$ cat config.mk
export PLATFORM = asap7
export DESIGN_NAME = inst_fetch_unit
export DESIGN_NICKNAME = d
export VERILOG_FILES = /design/src/rtl/inst_fetch_unit.sv
export SDC_FILE = /design/constraint.sdc
export NUM_CORES = 1
export LEC_CHECK = 0
export BUFFER_PORTS_ARGS = -buffer_cell BUFx2_ASAP7_75t_R
export CORE_MARGIN = 1
export CORE_UTILIZATION = 35
export CORNER = WC
export CTS_CLUSTER_DIAMETER = 25
export DETAILED_ROUTE_END_ITERATION = 8
export SLEW_MARGIN = 25
export SYNTH_ARGS = -nofsm -noshare
export SYNTH_HDL_FRONTEND = slang
export SYNTH_SLANG_ARGS = --single-unit
export TNS_END_PERCENT = 50
$ cat constraint.sdc
# times in ps, capacitances in fF
create_clock -name clk -period 990 [get_ports clk]
set_input_delay 148.5 -clock clk [delete_from_list [all_inputs] [get_ports clk]]
set_output_delay 148.5 -clock clk [all_outputs]
set_load 1 [all_outputs]
$ cat src/rtl/inst_fetch_unit.sv
// Instruction fetch stage: issues one request/response transaction per fetch
// address and queues fetched words (or misaligned-fetch markers) for decode.
module inst_fetch_unit #(
   parameter int BUF_DEPTH = 2,
   parameter int ADDR_W    = 32
) (
   input  logic              clk,
   input  logic              reset,
   input  logic [ADDR_W-1:0] pc,
   input  logic              flush,
   output logic              busy,
   output logic              inst_req,
   output logic [ADDR_W-1:0] inst_addr,
   input  logic              inst_addr_ok,
   input  logic              inst_data_ok,
   input  logic [31:0]       inst_rdata,
   output logic              id_valid,
   input  logic              id_ready,
   output logic [31:0]       id_inst,
   output logic [ADDR_W-1:0] id_pc,
   output logic              id_adel
);

   localparam int PTR_W = (BUF_DEPTH > 1) ? $clog2(BUF_DEPTH) : 1;
   localparam int CNT_W = PTR_W + 1;
   localparam logic [CNT_W-1:0] DEPTH_C = CNT_W'(BUF_DEPTH);

   localparam logic [2:0] S_IDLE      = 3'd0;
   localparam logic [2:0] S_REQ       = 3'd1;
   localparam logic [2:0] S_WAIT      = 3'd2;
   localparam logic [2:0] S_DROP_REQ  = 3'd3;
   localparam logic [2:0] S_DROP_WAIT = 3'd4;

   logic [2:0]        state_r;
   logic [2:0]        state_s;
   logic [ADDR_W-1:0] req_addr_r;
   logic [ADDR_W-1:0] req_pc_r;
   logic              inst_req_r;

   logic [PTR_W-1:0]  wr_ptr_r;
   logic [PTR_W-1:0]  rd_ptr_r;
   logic [CNT_W-1:0]  count_r;
   logic [ADDR_W-1:0] mem_pc_r   [BUF_DEPTH];
   logic [31:0]       mem_inst_r [BUF_DEPTH];
   logic              mem_adel_r [BUF_DEPTH];

   logic              pc_aligned_s;
   logic              pop_s;
   logic              space_s;
   logic [CNT_W-1:0]  count_after_s;
   logic              latch_s;
   logic              push_s;
   logic [ADDR_W-1:0] push_pc_s;
   logic [31:0]       push_inst_s;
   logic              push_adel_s;
   logic              busy_s;

   assign pc_aligned_s  = (pc[1:0] == 2'b00);
   assign pop_s         = (count_r != {CNT_W{1'b0}}) && id_ready;
   assign space_s       = (count_r < DEPTH_C);
   assign count_after_s = count_r + CNT_W'(1) - CNT_W'(pop_s);

   // Next-state, push and busy decode; flush overrides all other events.
   always_comb begin
      state_s     = state_r;
      latch_s     = 1'b0;
      push_s      = 1'b0;
      push_pc_s   = pc;
      push_inst_s = 32'h0;
      push_adel_s = 1'b0;
      busy_s      = 1'b1;
      if (flush) begin
         busy_s = 1'b0;
         case (state_r)
            S_IDLE:      state_s = S_IDLE;
            S_REQ:       state_s = inst_addr_ok ? S_DROP_WAIT : S_DROP_REQ;
            S_WAIT:      state_s = inst_data_ok ? S_IDLE : S_DROP_WAIT;
            S_DROP_REQ:  state_s = inst_addr_ok ? S_DROP_WAIT : S_DROP_REQ;
            S_DROP_WAIT: state_s = inst_data_ok ? S_IDLE : S_DROP_WAIT;
            default:     state_s = S_IDLE;
         endcase
      end else begin
         case (state_r)
            S_IDLE: begin
               if (space_s) begin
                  if (!pc_aligned_s) begin
                     push_s      = 1'b1;
                     push_adel_s = 1'b1;
                     busy_s      = 1'b0;
                  end else begin
                     latch_s = 1'b1;
                     state_s = S_REQ;
                  end
               end else begin
                  state_s = S_IDLE;
               end
            end
            S_REQ: begin
               if (inst_addr_ok) begin
                  busy_s  = 1'b0;
                  state_s = S_WAIT;
               end else begin
                  state_s = S_REQ;
               end
            end
            S_WAIT: begin
               if (inst_data_ok) begin
                  push_s      = 1'b1;
                  push_pc_s   = req_pc_r;
                  push_inst_s = inst_rdata;
                  // Chain the next fetch directly when the buffer still has room.
                  if ((count_after_s < DEPTH_C) && pc_aligned_s) begin
                     latch_s = 1'b1;
                     state_s = S_REQ;
                  end else begin
                     state_s = S_IDLE;
                  end
               end else begin
                  state_s = S_WAIT;
               end
            end
            S_DROP_REQ:  state_s = inst_addr_ok ? S_DROP_WAIT : S_DROP_REQ;
            S_DROP_WAIT: state_s = inst_data_ok ? S_IDLE : S_DROP_WAIT;
            default:     state_s = S_IDLE;
         endcase
      end
   end

   assign busy = busy_s | reset;

   // Fetch FSM, request address/PC latch and registered bus request.
   always_ff @(posedge clk or posedge reset) begin
      if (reset) begin
         state_r    <= S_IDLE;
         req_addr_r <= {ADDR_W{1'b0}};
         req_pc_r   <= {ADDR_W{1'b0}};
         inst_req_r <= 1'b0;
      end else begin
         state_r    <= state_s;
         inst_req_r <= (state_s == S_REQ) || (state_s == S_DROP_REQ);
         if (latch_s) begin
            req_addr_r <= {pc[ADDR_W-1:2], 2'b00};
            req_pc_r   <= pc;
         end
      end
   end

   // FIFO pointers and occupancy; flush empties the buffer.
   always_ff @(posedge clk or posedge reset) begin
      if (reset) begin
         wr_ptr_r <= {PTR_W{1'b0}};
         rd_ptr_r <= {PTR_W{1'b0}};
         count_r  <= {CNT_W{1'b0}};
      end else if (flush) begin
         wr_ptr_r <= {PTR_W{1'b0}};
         rd_ptr_r <= {PTR_W{1'b0}};
         count_r  <= {CNT_W{1'b0}};
      end else begin
         if (push_s) begin
            wr_ptr_r <= wr_ptr_r + PTR_W'(1);
         end
         if (pop_s) begin
            rd_ptr_r <= rd_ptr_r + PTR_W'(1);
         end
         count_r <= count_r + CNT_W'(push_s) - CNT_W'(pop_s);
      end
   end

   // FIFO storage; contents are only visible through a valid head.
   always_ff @(posedge clk) begin
      if (push_s) begin
         mem_pc_r[wr_ptr_r]   <= push_pc_s;
         mem_inst_r[wr_ptr_r] <= push_inst_s;
         mem_adel_r[wr_ptr_r] <= push_adel_s;
      end
   end

   assign inst_req  = inst_req_r;
   assign inst_addr = req_addr_r;
   assign id_valid  = (count_r != {CNT_W{1'b0}});
   assign id_pc     = id_valid ? mem_pc_r[rd_ptr_r]   : {ADDR_W{1'b0}};
   assign id_inst   = id_valid ? mem_inst_r[rd_ptr_r] : 32'h0;
   assign id_adel   = id_valid ? mem_adel_r[rd_ptr_r] : 1'b0;

endmodule

# Yosys cells after proc, flatten, opt, wreduce, memory -nomap -nowiden
# Memories as Yosys holds them, arrays and structs flattened.
# Cells that the tools add are included.
# W data, S select, Z words.
dict set report op_classes {
  n_reduce_logical 10
  add_sub_neg 6
  n_mux 43
  eq_ne 6
  magnitude_cmp 2
  bitwise_logic 1
}
# cell count
set ops {}
lappend ops {{$mux W32} 8}
lappend ops {{$mux W1} 22}
lappend ops {{$mux W3} 6}
lappend ops {{$pmux W3 S5} 1}
lappend ops {{$eq A3 B2 Y1 const B} 3}
lappend ops {{$eq A3 B1 Y1 const B} 2}
lappend ops {{$pmux W1 S2} 3}
lappend ops {{$pmux W3 S2} 1}
lappend ops {{$reduce_bool A2 Y1} 3}
lappend ops {{$lt A2 B2 Y1 const B} 2}
lappend ops {{$mux W2} 2}
lappend ops {{$reduce_or A2 Y1} 2}
lappend ops {{$sub A2 B1 Y2} 2}
lappend ops {{$eq A3 B3 Y1 const B} 1}
lappend ops {{$logic_not A3 Y1} 1}
lappend ops {{$add A1 B1 Y1 const B} 2}
lappend ops {{$add A2 B1 Y2} 1}
lappend ops {{$add A2 B1 Y2 const B} 1}
lappend ops {{$logic_and A1 B1 Y1} 2}
lappend ops {{$logic_not A2 Y1} 1}
lappend ops {{$logic_or A1 B1 Y1} 1}
lappend ops {{$or A1 B1 Y1} 1}
dict set report totals {
  ramBits 130
  memories 3
  out_inout_bits 100
  ff_bits 70
  inputBits 70
}
# memory words width read_ports rd_clocked_by_memory_dff wr line
set mem_list {}
lappend mem_list {mem_inst_r 2 32 1 0 1 44} ;# logic [31:0] mem_inst_r [BUF_DEPTH];
lappend mem_list {mem_pc_r 2 32 1 0 1 43} ;# logic [ADDR_W-1:0] mem_pc_r [BUF_DEPTH];
lappend mem_list {mem_adel_r 2 1 1 0 1 45} ;# logic mem_adel_r [BUF_DEPTH];

# Depth between registers and ports, before layout
# Gate-level depths: netlist (run 1).
dict set report depth {
  word_depth 11
  ltp_mapped 8
  ltp_nobuf 5
}

# Worst setup path after synthesis (run 1)
# Ideal clock, no wire load.
dict set report synth_path {
  path_type {input to register}
  from {input flush}
  to {memory mem_inst_r[0][23]}
  t_arrival_ps 492.3
  t_required_ps 981.8
  stages 7
  n_path_buf 3
  setup_slack_ps 489.4
  setup_ps 8.2
  path_cell_list {BUFx3 -> OR4x2 -> AND2x4 -> OR3x2 -> BUFx6f -> AO32x1 -> BUFx3}
}
dict set report synth_between {
  elab_chain_len 3
  word_cells_on_any_way 4
}
# element line
set synth_lines {}
lappend synth_lines {{from (decl)} 10} ;# input logic flush,
lappend synth_lines {{$mux W1} 72} ;# if (flush) begin
lappend synth_lines {{$mux W1} 171} ;# if (push_s) begin
lappend synth_lines {{$mux W1 (implied by the code)} 173} ;# mem_inst_r[wr_ptr_r] <= push_inst_s;
lappend synth_lines {{to (decl)} 44}
# Parallel ways exist; a longest one is shown, timed or not.

# Final worst setup path (run 1)
dict set report layout_path {
  from {register rd_ptr_r}
  to {output id_pc[23]}
}
dict set report layout_between {
  elab_chain_len 2
}
# element line
set layout_lines {}
lappend layout_lines {{from (decl)} 41} ;# logic [PTR_W-1:0] rd_ptr_r;
lappend layout_lines {{from (signal assigned)} 152} ;# rd_ptr_r <= {PTR_W{1'b0}};
lappend layout_lines {{from (signal assigned)} 156} ;# rd_ptr_r <= {PTR_W{1'b0}};
lappend layout_lines {{from (signal assigned)} 163} ;# rd_ptr_r <= rd_ptr_r + PTR_W'(1);
lappend layout_lines {{$mem_v2 Z2 W32} -}
lappend layout_lines {{$mux W32} 181} ;# assign id_pc = id_valid ? mem_pc_r[rd_ptr_r] : {ADDR_W{1'b0}};
lappend layout_lines {{to (decl)} 20} ;# output logic [ADDR_W-1:0] id_pc,
# No other way between the ends.

==> out/qor.csv, run 1 <==
stage,metric,value,unit
place,cell area after placement,127,sq um
worst_setup_path,CP startpoint,rd_ptr_r,
synthesis,Area contributors post-synth,"DFFHQNx1 (30%), DFFASRHQNx1 (12%), BUFx2 (11%)",
synthesis,asr flop ratio synth,0.231,
power_and_ir_drop,Switching Fraction,0.315,
power_and_ir_drop,sequential share of power,0.427,
cts,TritonCTS Buffers,17,
min_path,hold crit path type,in -> reg,
global_routing,largest net degree at the start of global routing,81,
finish,antenna diode count,0,
worst_setup_path,WP data arrival,613,ps
cts,CTS resizes,0,
synthesis,Yosys warnings,1,
global_routing,first-pass GRT wire length,3860,microns
synthesis,xor/xnor cell area share of the yosys netlist,0.00382,
cts,clock insertion delay at the later pin of the skew report,128,ps
power_and_ir_drop,Int Pwr,454,uW
sta,Slew @ Worst Pin,226,ps
synthesis,share of the synthesized area in the top cell type,0.301,
global_routing,gr usage total,0.0695,
cts,depth of the CTS H-tree,4,
cts,Sink Count,169,
routing,1st-iter DRT viols,144,
synthesis,Simple-Gate Fraction of Synth Area,0.157,
cts,root buffer cell,BUFx4,
sta,Fin. Hold Viols,0,
routing,Antenna Nets Post-Route,0,
power_and_ir_drop,clock power share,0.224,
min_path,Hold Path Depth,2,
min_path,Worst Hold End,state_r[0],
cts,Post-CTS Repair Setup Buffers,0,
worst_setup_path,R2R Setup Slk,357,ps
synthesis,Mapped Cells,1038,
synthesis,compound-cell area share of the yosys netlist,0.229,
place,IO buf count,167,
routing,DR WL/cell,2.09,microns
routing,# DRC,0,
sta,Max Clk Rate,1310,MHz
sta,Max Slew Vio Count,0,
synthesis,ys flop type,DFFHQNx1,
power_and_ir_drop,Pleak,1.58,uW
synthesis,"count leader, synth",BUFx2,
power_and_ir_drop,Max rail drop VDD,0.00135,V
min_path,Hold Crit Start,inst_addr_ok,
cts,"Reg clk slew, reported paths",28,ps
routing,TritonRoute pass-1 iters,4,
routing,overall routed net length,2490,microns
global_routing,vias in the first global route,7559,
place,HPWL Detailed,1630,microns
sta,max_slew headroom,0.294,
place,GPL Wtd Cong,0.520,
sta,Final period util,0.770,
synthesis,synthesized area per cell,0.121,sq um
sta,fin crit period,762,ps
global_routing,remaining global-route overflow,0,
synthesis,Adder-Cell Fraction of Synth Area,0,
worst_setup_path,CP Class,reg -> out,
power_and_ir_drop,pwr/cell area,4950,nW/um^2
worst_setup_path,R2R cell count,6,
synthesis,"area leader, netlist",DFFHQNx1,
routing,via count,8065,
floorplan,core footprint,352,sq um
outcome,status,"finished, final reports clean",
worst_setup_path,Critical Path RT,842,ps
synthesis,cell area after synthesis,126,sq um
finish,Final Cell Area,135,sq um
worst_setup_path,reg-to-reg endpoint,mem_pc_r[0][9],
finish,Final Non-Filler Cells,1193,
cts,"Hold-fix buffers, CTS",0,
power_and_ir_drop,switching power,210,uW
floorplan,Initial Utilization,0.357,
synthesis,most instantiated cells after synthesis,"BUFx2 (197), INVx1 (135), NAND2x1 (131)",
sta,smallest setup slack after layout,228,ps
routing,via/cell ratio,6.76,
synthesis,largest family of logic cells by synthesized area,compound AO/OA/AOI/OAI gates,
sta,final setup fails,0,
cts,CTS tree,built,
finish,FILL cells,1746,
place,dpl ws,320,ps
floorplan,Die Wd,21.0,microns
worst_setup_path,CP endpoint kind,output pin,
sta,unrepaired setup endpoints after global routing,no,
finish,ratio of cells with drive above 1 in the final layout,0.373,
power_and_ir_drop,Gate power share,0.350,
floorplan,IO Count,170,
finish,Layout area overhead,6.93,%
place,Placed Cells,1159,
cts,largest buffer count on any clock path,2,
worst_setup_path,CP Max Fanout,38,
synthesis,"FF+latch count, synth",169,
synthesis,register area share after synthesis,0.419,
finish,post-layout net count,1112,
synthesis,number of library cell types mapped by synthesis,30,
floorplan,FP Rows,69,
sta,final clock skew,8.88,ps
flow_run,Max Cap Viol,0,
worst_setup_path,r2r startpoint,state_r[1],
floorplan,die height,21.0,microns
floorplan,Die Area,439,sq um
worst_setup_path,CP startpoint kind,flop,
sta,setup total negative slack,0,ps
[cell usage in the layout (no fill, tap or decap), types with 2 or more instances in the layout]
cell            n
TIEHIx1        39
AO22x1          2
DFFHQNx1      130
CKINVDCx5p33    4
AO21x1         67
BUFx16f         2
DFFASRHQNx1    39
BUFx5           4
OR3x1           4
INVx6           5
CKINVDCx6p67    2
OA21x2         65
BUFx3           2
BUFx2         172
TIELOx1         2
NAND2x1       131
AND3x1          3
OA211x2        65
AND2x2         37
NOR2x1         34
BUFx24          2
AND4x1          4
AO32x1         66
INVx2           3
OR2x2           2
XNOR2x2         3
BUFx10         16
INVx1         133
INVx3           2
OAI21x1         5
[worst max-delay path by stage]
stage,to,slack (ps),depth (start not counted)
after floorplan,mem_inst_r[0][23],489,7
after global placement,mem_pc_r[0][10],330,7
after detailed placement,mem_pc_r[0][9],320,7
after CTS,id_pc[31],228,4
after global routing,id_pc[31],201,6
final,id_pc[23],228,6
[metal layers]
metal  part of all wire  vias to the layer above  GRT usage  wire length, microns
M3                 0.46                      420      0.132                  1140
M1                    -                     3213          -                     -
M6              0.00040                        0          0                     1
M2                 0.41                     4325      0.158                  1020
M5                0.037                        4     0.0226                    91
M4                0.095                      103     0.0281                   236
M7                    0                        -          0                     0
[sequential cells by signal (all words and copies together) (netlist names)]
register,cells
wr_ptr_r,1
rd_ptr_r,1
mem_pc_r,64
state_r,3
mem_adel_r,2
mem_inst_r,64
req_pc_r,32
count_r,2
[per-stage QoR]
stage,power [uW],utilization,hold WS [ps]
finish,666,0.382,41.9
global route,693,0.382,32.4
CTS,670,0.380,35.1
detailed placement,522,0.360,93.9
global placement,521,0.360,93.2
floorplan,506,-,92.0
[critical path, stage by stage (launching register included)]
cell and delay [ps]:
DFFASRHQNx1 177, BUFx5 84, BUFx16f 43, BUFx16f 45
NAND2x1 17, OA211x2 58, BUFx2 33
[power groups by stage]
stage	registers, uW	logic [uW]	clock network (uW)
2_1_floorplan	284	222	0
3_3_place_gp	289	231	0
3_5_place_dp	290	232	0
4_1_cts	284	233	152
5_1_grt	288	249	157
6_report	284	233	149
[cells by family (layout without fill, tap and decap cells)]
family	count (synthesis)	count (layout)
and+or+nand+nor	221	221
xor gates and xnor gates	3	3
AOI/OAI and AO/OA	272	272
other	2	41
DFF	169	169
buffers and inverters	371	349
[cell type report]
cell class,count,area (sq um),area share
well taps,138,4.02,0.0299
clock buffers,19,4.24,0.0315
clock inverters,13,2.71,0.0202
multi-input cells,496,49.1,0.365
inverters,136,5.99,0.0445
flip-flops and latches,169,52.7,0.392
tie cells,41,1.79,0.0133
repair buffers,181,14.0,0.104
(Power assumes the default switching activity.)
==> run 2: changes to the inputs <==
--- a/config.mk
+++ b/config.mk
@@ -5,6 +5,7 @@
 export SDC_FILE = /design/constraint.sdc
 export NUM_CORES = 1
 export LEC_CHECK = 0
+export ABC_AREA = 1
 export BUFFER_PORTS_ARGS = -buffer_cell BUFx2_ASAP7_75t_R
 export CORE_MARGIN = 1
 export CORE_UTILIZATION = 35
==> constraint.sdc (replaced) <==
# times in ps, capacitances in fF
create_clock -name clk -period 760 [get_ports clk]
set_input_delay 114 -clock clk [delete_from_list [all_inputs] [get_ports clk]]
set_output_delay 114 -clock clk [all_outputs]
set_load 1 [all_outputs]
==> out/qor.csv, run 2 <==
stage,metric,value,unit,change
routing,DR WL/cell,2.03,microns,-3.0%
global_routing,remaining global-route overflow,0,,unchanged
routing,# DRC,0,,unchanged
routing,overall routed net length,2590,microns,+3.9%
sta,Final period util,0.929,,
floorplan,core footprint,362,sq um,+2.9%
cts,CTS tree,built,,
cts,TritonCTS Buffers,17,,unchanged
cts,"Reg clk slew, reported paths",25,ps,-2 ps
worst_setup_path,Critical Path RT,646,ps,-196 ps
cts,Post-CTS Repair Setup Buffers,0,,unchanged
finish,ratio of cells with drive above 1 in the final layout,0.288,,-0.0852
worst_setup_path,CP Max Fanout,41,,+7.9%
power_and_ir_drop,clock power share,0.199,,-0.025
sta,Max Slew Vio Count,0,,unchanged
synthesis,"area leader, netlist",DFFHQNx1,,
global_routing,vias in the first global route,7866,,+4.1%
synthesis,compound-cell area share of the yosys netlist,0.241,,+0.0117
cts,depth of the CTS H-tree,4,,unchanged
place,GPL Wtd Cong,0.544,,+4.7%
sta,smallest setup slack after layout,54.1,ps,-174 ps
finish,"commonest non-fill, non-tap cell in the layout",BUFx2,,
worst_setup_path,R2R cell count,7,,+1
flow_run,Max Cap Viol,0,,unchanged
finish,fin util,0.390,,+0.00835
floorplan,Initial Utilization,0.357,,about the same
finish,Final Non-Filler Cells,1278,,+7.1%
finish,Largest regs,"mem_inst_r (64), mem_pc_r (64), req_pc_r (32)",,
synthesis,number of library cell types mapped by synthesis,33,,+10%
worst_setup_path,CP Cell Sequence,AND2x2 -> INVx2 -> BUFx3 -> OA211x2 -> BUFx2,,
sta,Fin. Hold Viols,0,,unchanged
synthesis,xor/xnor cell area share of the yosys netlist,0.00124,,-0.00259
synthesis,Mapped Cells,1051,,+1.3%
power_and_ir_drop,Switching Fraction,0.352,,+0.0368
sta,setup total negative slack,0,ps,unchanged
synthesis,Area contributors post-synth,"DFFHQNx1 (29%), DFFASRHQNx1 (11%), AO21x1 (9.1%)",,
cts,Sink Count,169,,unchanged
cts,"Hold-fix buffers, CTS",0,,unchanged
synthesis,Yosys warnings,1,,unchanged
worst_setup_path,R2R Setup Slk,199,ps,-159 ps
synthesis,share of the synthesized area in the top cell type,0.293,,-0.00865
routing,Antenna Nets Post-Route,0,,unchanged
cts,largest buffer count on any clock path,2,,unchanged
routing,via/cell ratio,6.66,,-1.4%
synthesis,most instantiated cells after synthesis,"BUFx2 (146), INVx1 (138), AO21x1 (135)",,
power_and_ir_drop,Max rail drop VDD,0.00300,V,+120%
synthesis,ys flop type,DFFHQNx1,,
synthesis,cell area after synthesis,130,sq um,+3.0%
worst_setup_path,CP Class,reg -> out,,
synthesis,Adder-Cell Fraction of Synth Area,0,,unchanged
global_routing,gr usage total,0.0700,,+0.000447
cts,clock insertion delay at the later pin of the skew report,127,ps,about the same
place,IO buf count,167,,unchanged
power_and_ir_drop,switching power,372,uW,+77%
synthesis,register area share after synthesis,0.407,,-0.0120
sta,Slew @ Worst Pin,223,ps,-2.80 ps
synthesis,largest family of logic cells by synthesized area,compound AO/OA/AOI/OAI gates,,
global_routing,first-pass GRT wire length,4060,microns,+5.3%
finish,post-layout net count,1195,,+7.5%
sta,Max Clk Rate,1420,MHz,
worst_setup_path,CP startpoint kind,flop,,
worst_setup_path,r2r startpoint,state_r[1],,
power_and_ir_drop,sequential share of power,0.372,,-0.055
synthesis,asr flop ratio synth,0.231,,unchanged
floorplan,die height,21.2,microns,+1.3%
floorplan,IO Count,170,,unchanged
floorplan,Die Area,451,sq um,+2.7%
worst_setup_path,slowest cell delay on critical path,132,ps,-44 ps
power_and_ir_drop,Gate power share,0.429,,+0.079
sta,WHS,18.0,ps,-24.0 ps
synthesis,synthesized area per cell,0.123,sq um,+1.7%
cts,root buffer cell,BUFx4,,
routing,TritonRoute pass-1 iters,3,,-1
worst_setup_path,CP endpoint kind,output pin,,
cts,CTS resizes,0,,unchanged
sta,final clock skew,8.32,ps,-0.565 ps
outcome,status,"finished, final reports clean",,
routing,via count,8515,,+5.6%
global_routing,largest net degree at the start of global routing,65,,-20%
power_and_ir_drop,pwr/cell area,7470,nW/um^2,+51%
worst_setup_path,reg-to-reg endpoint,mem_pc_r[1][11],,
synthesis,"FF+latch count, synth",169,,unchanged
min_path,hold crit path type,in -> async,,
synthesis,"count leader, synth",BUFx2,,
sta,fin crit period,706,ps,
place,Placed Cells,1245,,+7.4%
worst_setup_path,WP data arrival,592,ps,-21 ps
floorplan,FP Rows,70,,+1.4%
sta,unrepaired setup endpoints after global routing,no,,
finish,"commonest cells after routing, fill and taps aside","BUFx2 (174), INVx1 (135), AO21x1 (135)",,
sta,final setup fails,0,,unchanged
power_and_ir_drop,Int Pwr,683,uW,+50%
routing,1st-iter DRT viols,193,,+34%
floorplan,Die Wd,21.2,microns,+1.3%
synthesis,Simple-Gate Fraction of Synth Area,0.183,,+0.0257
sta,max_slew headroom,0.303,,+0.00875
place,HPWL Detailed,1770,microns,+8.5%
power_and_ir_drop,Pleak,1.68,uW,+6.9%
finish,antenna diode count,0,,unchanged
place,dpl ws,183,ps,-137 ps
worst_setup_path,worst-path cell with the longest stage delay,DFFASRHQNx1,,
finish,Layout area overhead,9.21,%,
run 2: power groups by stage:
| stage | logic (uW) | registers, uW | clock network (uW) |
|---|---|---|---|
| 2_1_floorplan | 430 | 393 | 0 |
| 6_report | 453 | 393 | 210 |
| 4_1_cts | 459 | 394 | 214 |
| 3_5_place_dp | 457 | 401 | 0 |
| 5_1_grt | 484 | 399 | 220 |
| 3_3_place_gp | 447 | 401 | 0 |
run 2: kinds of logic after synthesis:
family	Yosys count
DFF	169
other	2
and+or+nand+nor	261
AOI/OAI and AO/OA	304
buffers and inverters	314
xor gates and xnor gates	1
run 2: cell type report:
cell class,instances,area (sq um)
Sequential cell,169,52.7
Tap cell,140,4.08
Timing Repair Buffer,188,14.9
Clock buffer,25,5.64
Inverter,142,6.42
Multi-Input combinational cell,566,55.0
Tie cell,41,1.79
Clock inverter,7,0.919
Fill cell,1811,221
run 2: through the flow:
step	total power (uW)	area, sq um
after global routing	1100	141
after CTS	1070	141
after floorplan	823	131
final	1060	141
after detailed placement	858	135
after global placement	848	134
run 2: worst max path at each step:
| stage | slack (ps) | start | cells past startpoint | end |
|---|---|---|---|---|
| 3_5_place_dp | 183 | count_r[1] | 5 | id_inst[15] |
| 2_1_floorplan | 284 | reset | 2 | busy |
| 5_1_grt | 16 | count_r[1] | 5 | id_inst[15] |
| 6_report | 54 | count_r[1] | 5 | id_adel |
| 4_1_cts | 42 | count_r[1] | 5 | id_inst[15] |
| 3_3_place_gp | 182 | count_r[1] | 5 | id_inst[31] |
run 2: per-layer routing:
| metal | GRT usage | up-vias | wire [microns] |
|---|---|---|---|
| M6 | 0 | 0 | 0 |
| M4 | 0.0281 | 93 | 231 |
| M7 | 0 | - | 0 |
| M2 | 0.169 | 4586 | 1110 |
| M5 | 0.0201 | 0 | 88 |
| M1 | - | 3408 | - |
| M3 | 0.127 | 428 | 1160 |
run 2: worst max-delay path, delay by kind of cell, from the launching register on:
kind	cells	cell delay (ps)
buffers and inverters	3	186
DFF	1	132
AOI/OAI and AO/OA	1	64
and+or+nand+nor	1	61
==> run 3: changes to the inputs <==
--- a/config.mk
+++ b/config.mk
@@ -5,7 +5,6 @@
 export SDC_FILE = /design/constraint.sdc
 export NUM_CORES = 1
 export LEC_CHECK = 0
-export ABC_AREA = 1
 export BUFFER_PORTS_ARGS = -buffer_cell BUFx2_ASAP7_75t_R
 export CORE_MARGIN = 1
 export CORE_UTILIZATION = 35
==> out/qor.csv, run 3 (same netlist as run 1, synthesis figures left out) <==
stage,metric,value,unit,change
outcome,status,"finished, final reports clean",,
worst_setup_path,Critical Path RT,646,ps,about the same
global_routing,first-pass GRT wire length,3880,microns,-4.5%
floorplan,Initial Utilization,0.357,,about the same
sta,unrepaired setup endpoints after global routing,no,,
floorplan,die height,21.0,microns,-1.3%
finish,Largest regs,"mem_inst_r (64), mem_pc_r (64), req_pc_r (32)",,
global_routing,grt M3 use,0.138,,+0.0104
sta,fin crit period,616,ps,-89.6 ps
power_and_ir_drop,Max rail drop VDD,0.00193,V,-36%
floorplan,Die Wd,21.0,microns,-1.3%
cts,clock insertion delay at the later pin of the skew report,128,ps,about the same
sta,setup total negative slack,0,ps,unchanged
cts,Sink Count,169,,unchanged
finish,Final Non-Filler Cells,1199,,-6.2%
sta,Final period util,0.811,,-0.118
finish,"commonest non-fill, non-tap cell in the layout",BUFx2,,
worst_setup_path,CP endpoint kind,output pin,,
floorplan,core footprint,352,sq um,-2.8%
place,Placed Cells,1161,,-6.7%
routing,Antenna Nets Post-Route,0,,unchanged
worst_setup_path,WP data arrival,502,ps,-90 ps
place,GPL Wtd Cong,0.525,,-3.6%
worst_setup_path,CP startpoint kind,flop,,
cts,CTS tree,built,,
routing,# DRC,0,,unchanged
cts,largest buffer count on any clock path,2,,unchanged
floorplan,IO Count,170,,unchanged
global_routing,vias in the first global route,7305,,-7.1%
sta,Slew @ Worst Pin,223,ps,-0.382 ps
global_routing,gr usage total,0.0707,,+0.000729
sta,Max Slew Vio Count,0,,unchanged
cts,TritonCTS Buffers,17,,unchanged
sta,Fin. Hold Viols,0,,unchanged
routing,TritonRoute pass-1 iters,4,,+1
cts,depth of the CTS H-tree,4,,unchanged
flow_run,Max Cap Viol,0,,unchanged
sta,final clock skew,9.26,ps,+0.944 ps
power_and_ir_drop,pwr/cell area,6450,nW/um^2,-14%
routing,DR WL/cell,2.14,microns,+5.4%
place,IO buf count,167,,unchanged
finish,post-layout net count,1118,,-6.4%
routing,1st-iter DRT viols,179,,-7.3%
routing,overall routed net length,2560,microns,-1.1%
finish,ratio of cells with drive above 1 in the final layout,0.377,,+0.0888
routing,via/cell ratio,6.82,,+2.4%
global_routing,M4 Use GR,0.0273,,-0.000708
worst_setup_path,CP Max Fanout,23,,-44%
finish,antenna diode count,0,,unchanged
sta,Max Clk Rate,1620,MHz,+15%
finish,FILL cells,1743,,-3.8%
cts,CTS resizes,0,,unchanged
cts,"Hold-fix buffers, CTS",0,,unchanged
floorplan,FP Rows,69,,-1.4%
cts,Post-CTS Repair Setup Buffers,0,,unchanged
cts,"Reg clk slew, reported paths",26,ps,about the same
cts,root buffer cell,BUFx4,,
worst_setup_path,CP Class,reg -> out,,
min_path,hold crit path type,in -> reg,,
global_routing,GR peak layer,M2,,
finish,"commonest cells after routing, fill and taps aside","BUFx2 (173), INVx1 (133), NAND2x1 (131)",,
routing,via count,8179,,-3.9%
global_routing,remaining global-route overflow,0,,unchanged
floorplan,Die Area,439,sq um,-2.6%
global_routing,GR Util M2,0.160,,-0.00892
sta,max_slew headroom,0.304,,+0.00119
finish,Layout area overhead,6.49,%,
global_routing,largest net degree at the start of global routing,85,,+31%
sta,final setup fails,0,,unchanged
power_and_ir_drop,Pleak,1.60,uW,-5.2%
place,HPWL Detailed,1640,microns,-7.4%
-- run 3: cell types whose count changed in the layout (fill, tap and decap cells not counted), moves of 34 or more --
| cell | previous run | this run |
|---|---|---|
| AND3x1 | 69 | 3 |
| AO21x1 | 135 | 67 |
| OAI21x1 | 39 | 5 |
| NAND2x1 | 71 | 131 |
| AO32x1 | 0 | 66 |
| OA21x2 | 0 | 65 |
| NOR2x1 | 105 | 34 |
| AND2x2 | 2 | 37 |
-- run 3: report_power, final --
group / switching (uW) / total [uW] / internal (uW)
Sequential: 46.6 / 369 / 322
Combinational: 139 / 313 / 173
Clock: 82.3 / 182 / 99.5
-- run 3: cell type report --
type                            instances  area (sq um)  share of cell area
Clock buffer                           21          4.33              0.0323
Multi-Input combinational cell        496          49.1               0.366
Timing Repair Buffer                  187          15.0               0.112
Sequential cell                       169          52.7               0.393
Tap cell                              138          4.02              0.0300
Inverter                              136          5.99              0.0447
Tie cell                               41          1.79              0.0134
Clock inverter                         11          1.01             0.00751
-- run 3: final timing paths --
path,from,to,slack [ps],cells after the start
max reg2reg,state_r[1],mem_pc_r[0][10],174,6
max,count_r[1],id_inst[28],144,5
min in group asynchronous,reset,state_r[1],28,2
max in group asynchronous,reset,req_pc_r[23],562,3
min,inst_addr_ok,state_r[0],13,2
min reg2reg,mem_inst_r[1][16],mem_inst_r[1][16],93,2
-- run 3: metal layers --
metal / wire length (microns) / up-vias
M2: 1040 / 4434
M6: 0 / 0
M3: 1210 / 423
M4: 226 / 97
M5: 84 / 0
M1: - / 3225
M7: 0 / -
-- run 3: metrics by stage --
step	hold WS (ps)	util	total power, uW	setup WS (ps)	cell area, sq um
after floorplan	92.0	-	659	294	128
after global placement	93.3	0.361	680	171	127
after detailed placement	93.9	0.361	681	165	127
after CTS	3.42	0.376	862	94.1	132
after global routing	2.60	0.380	898	116	134
final	12.5	0.380	864	144	134
-- run 3: worst max-delay path, cell delays in order (launching register included) --
cell and delay (ps):
DFFASRHQNx1 135, NAND2x1 38, BUFx3 61, BUFx12 61, OA211x2 44, BUFx2 28
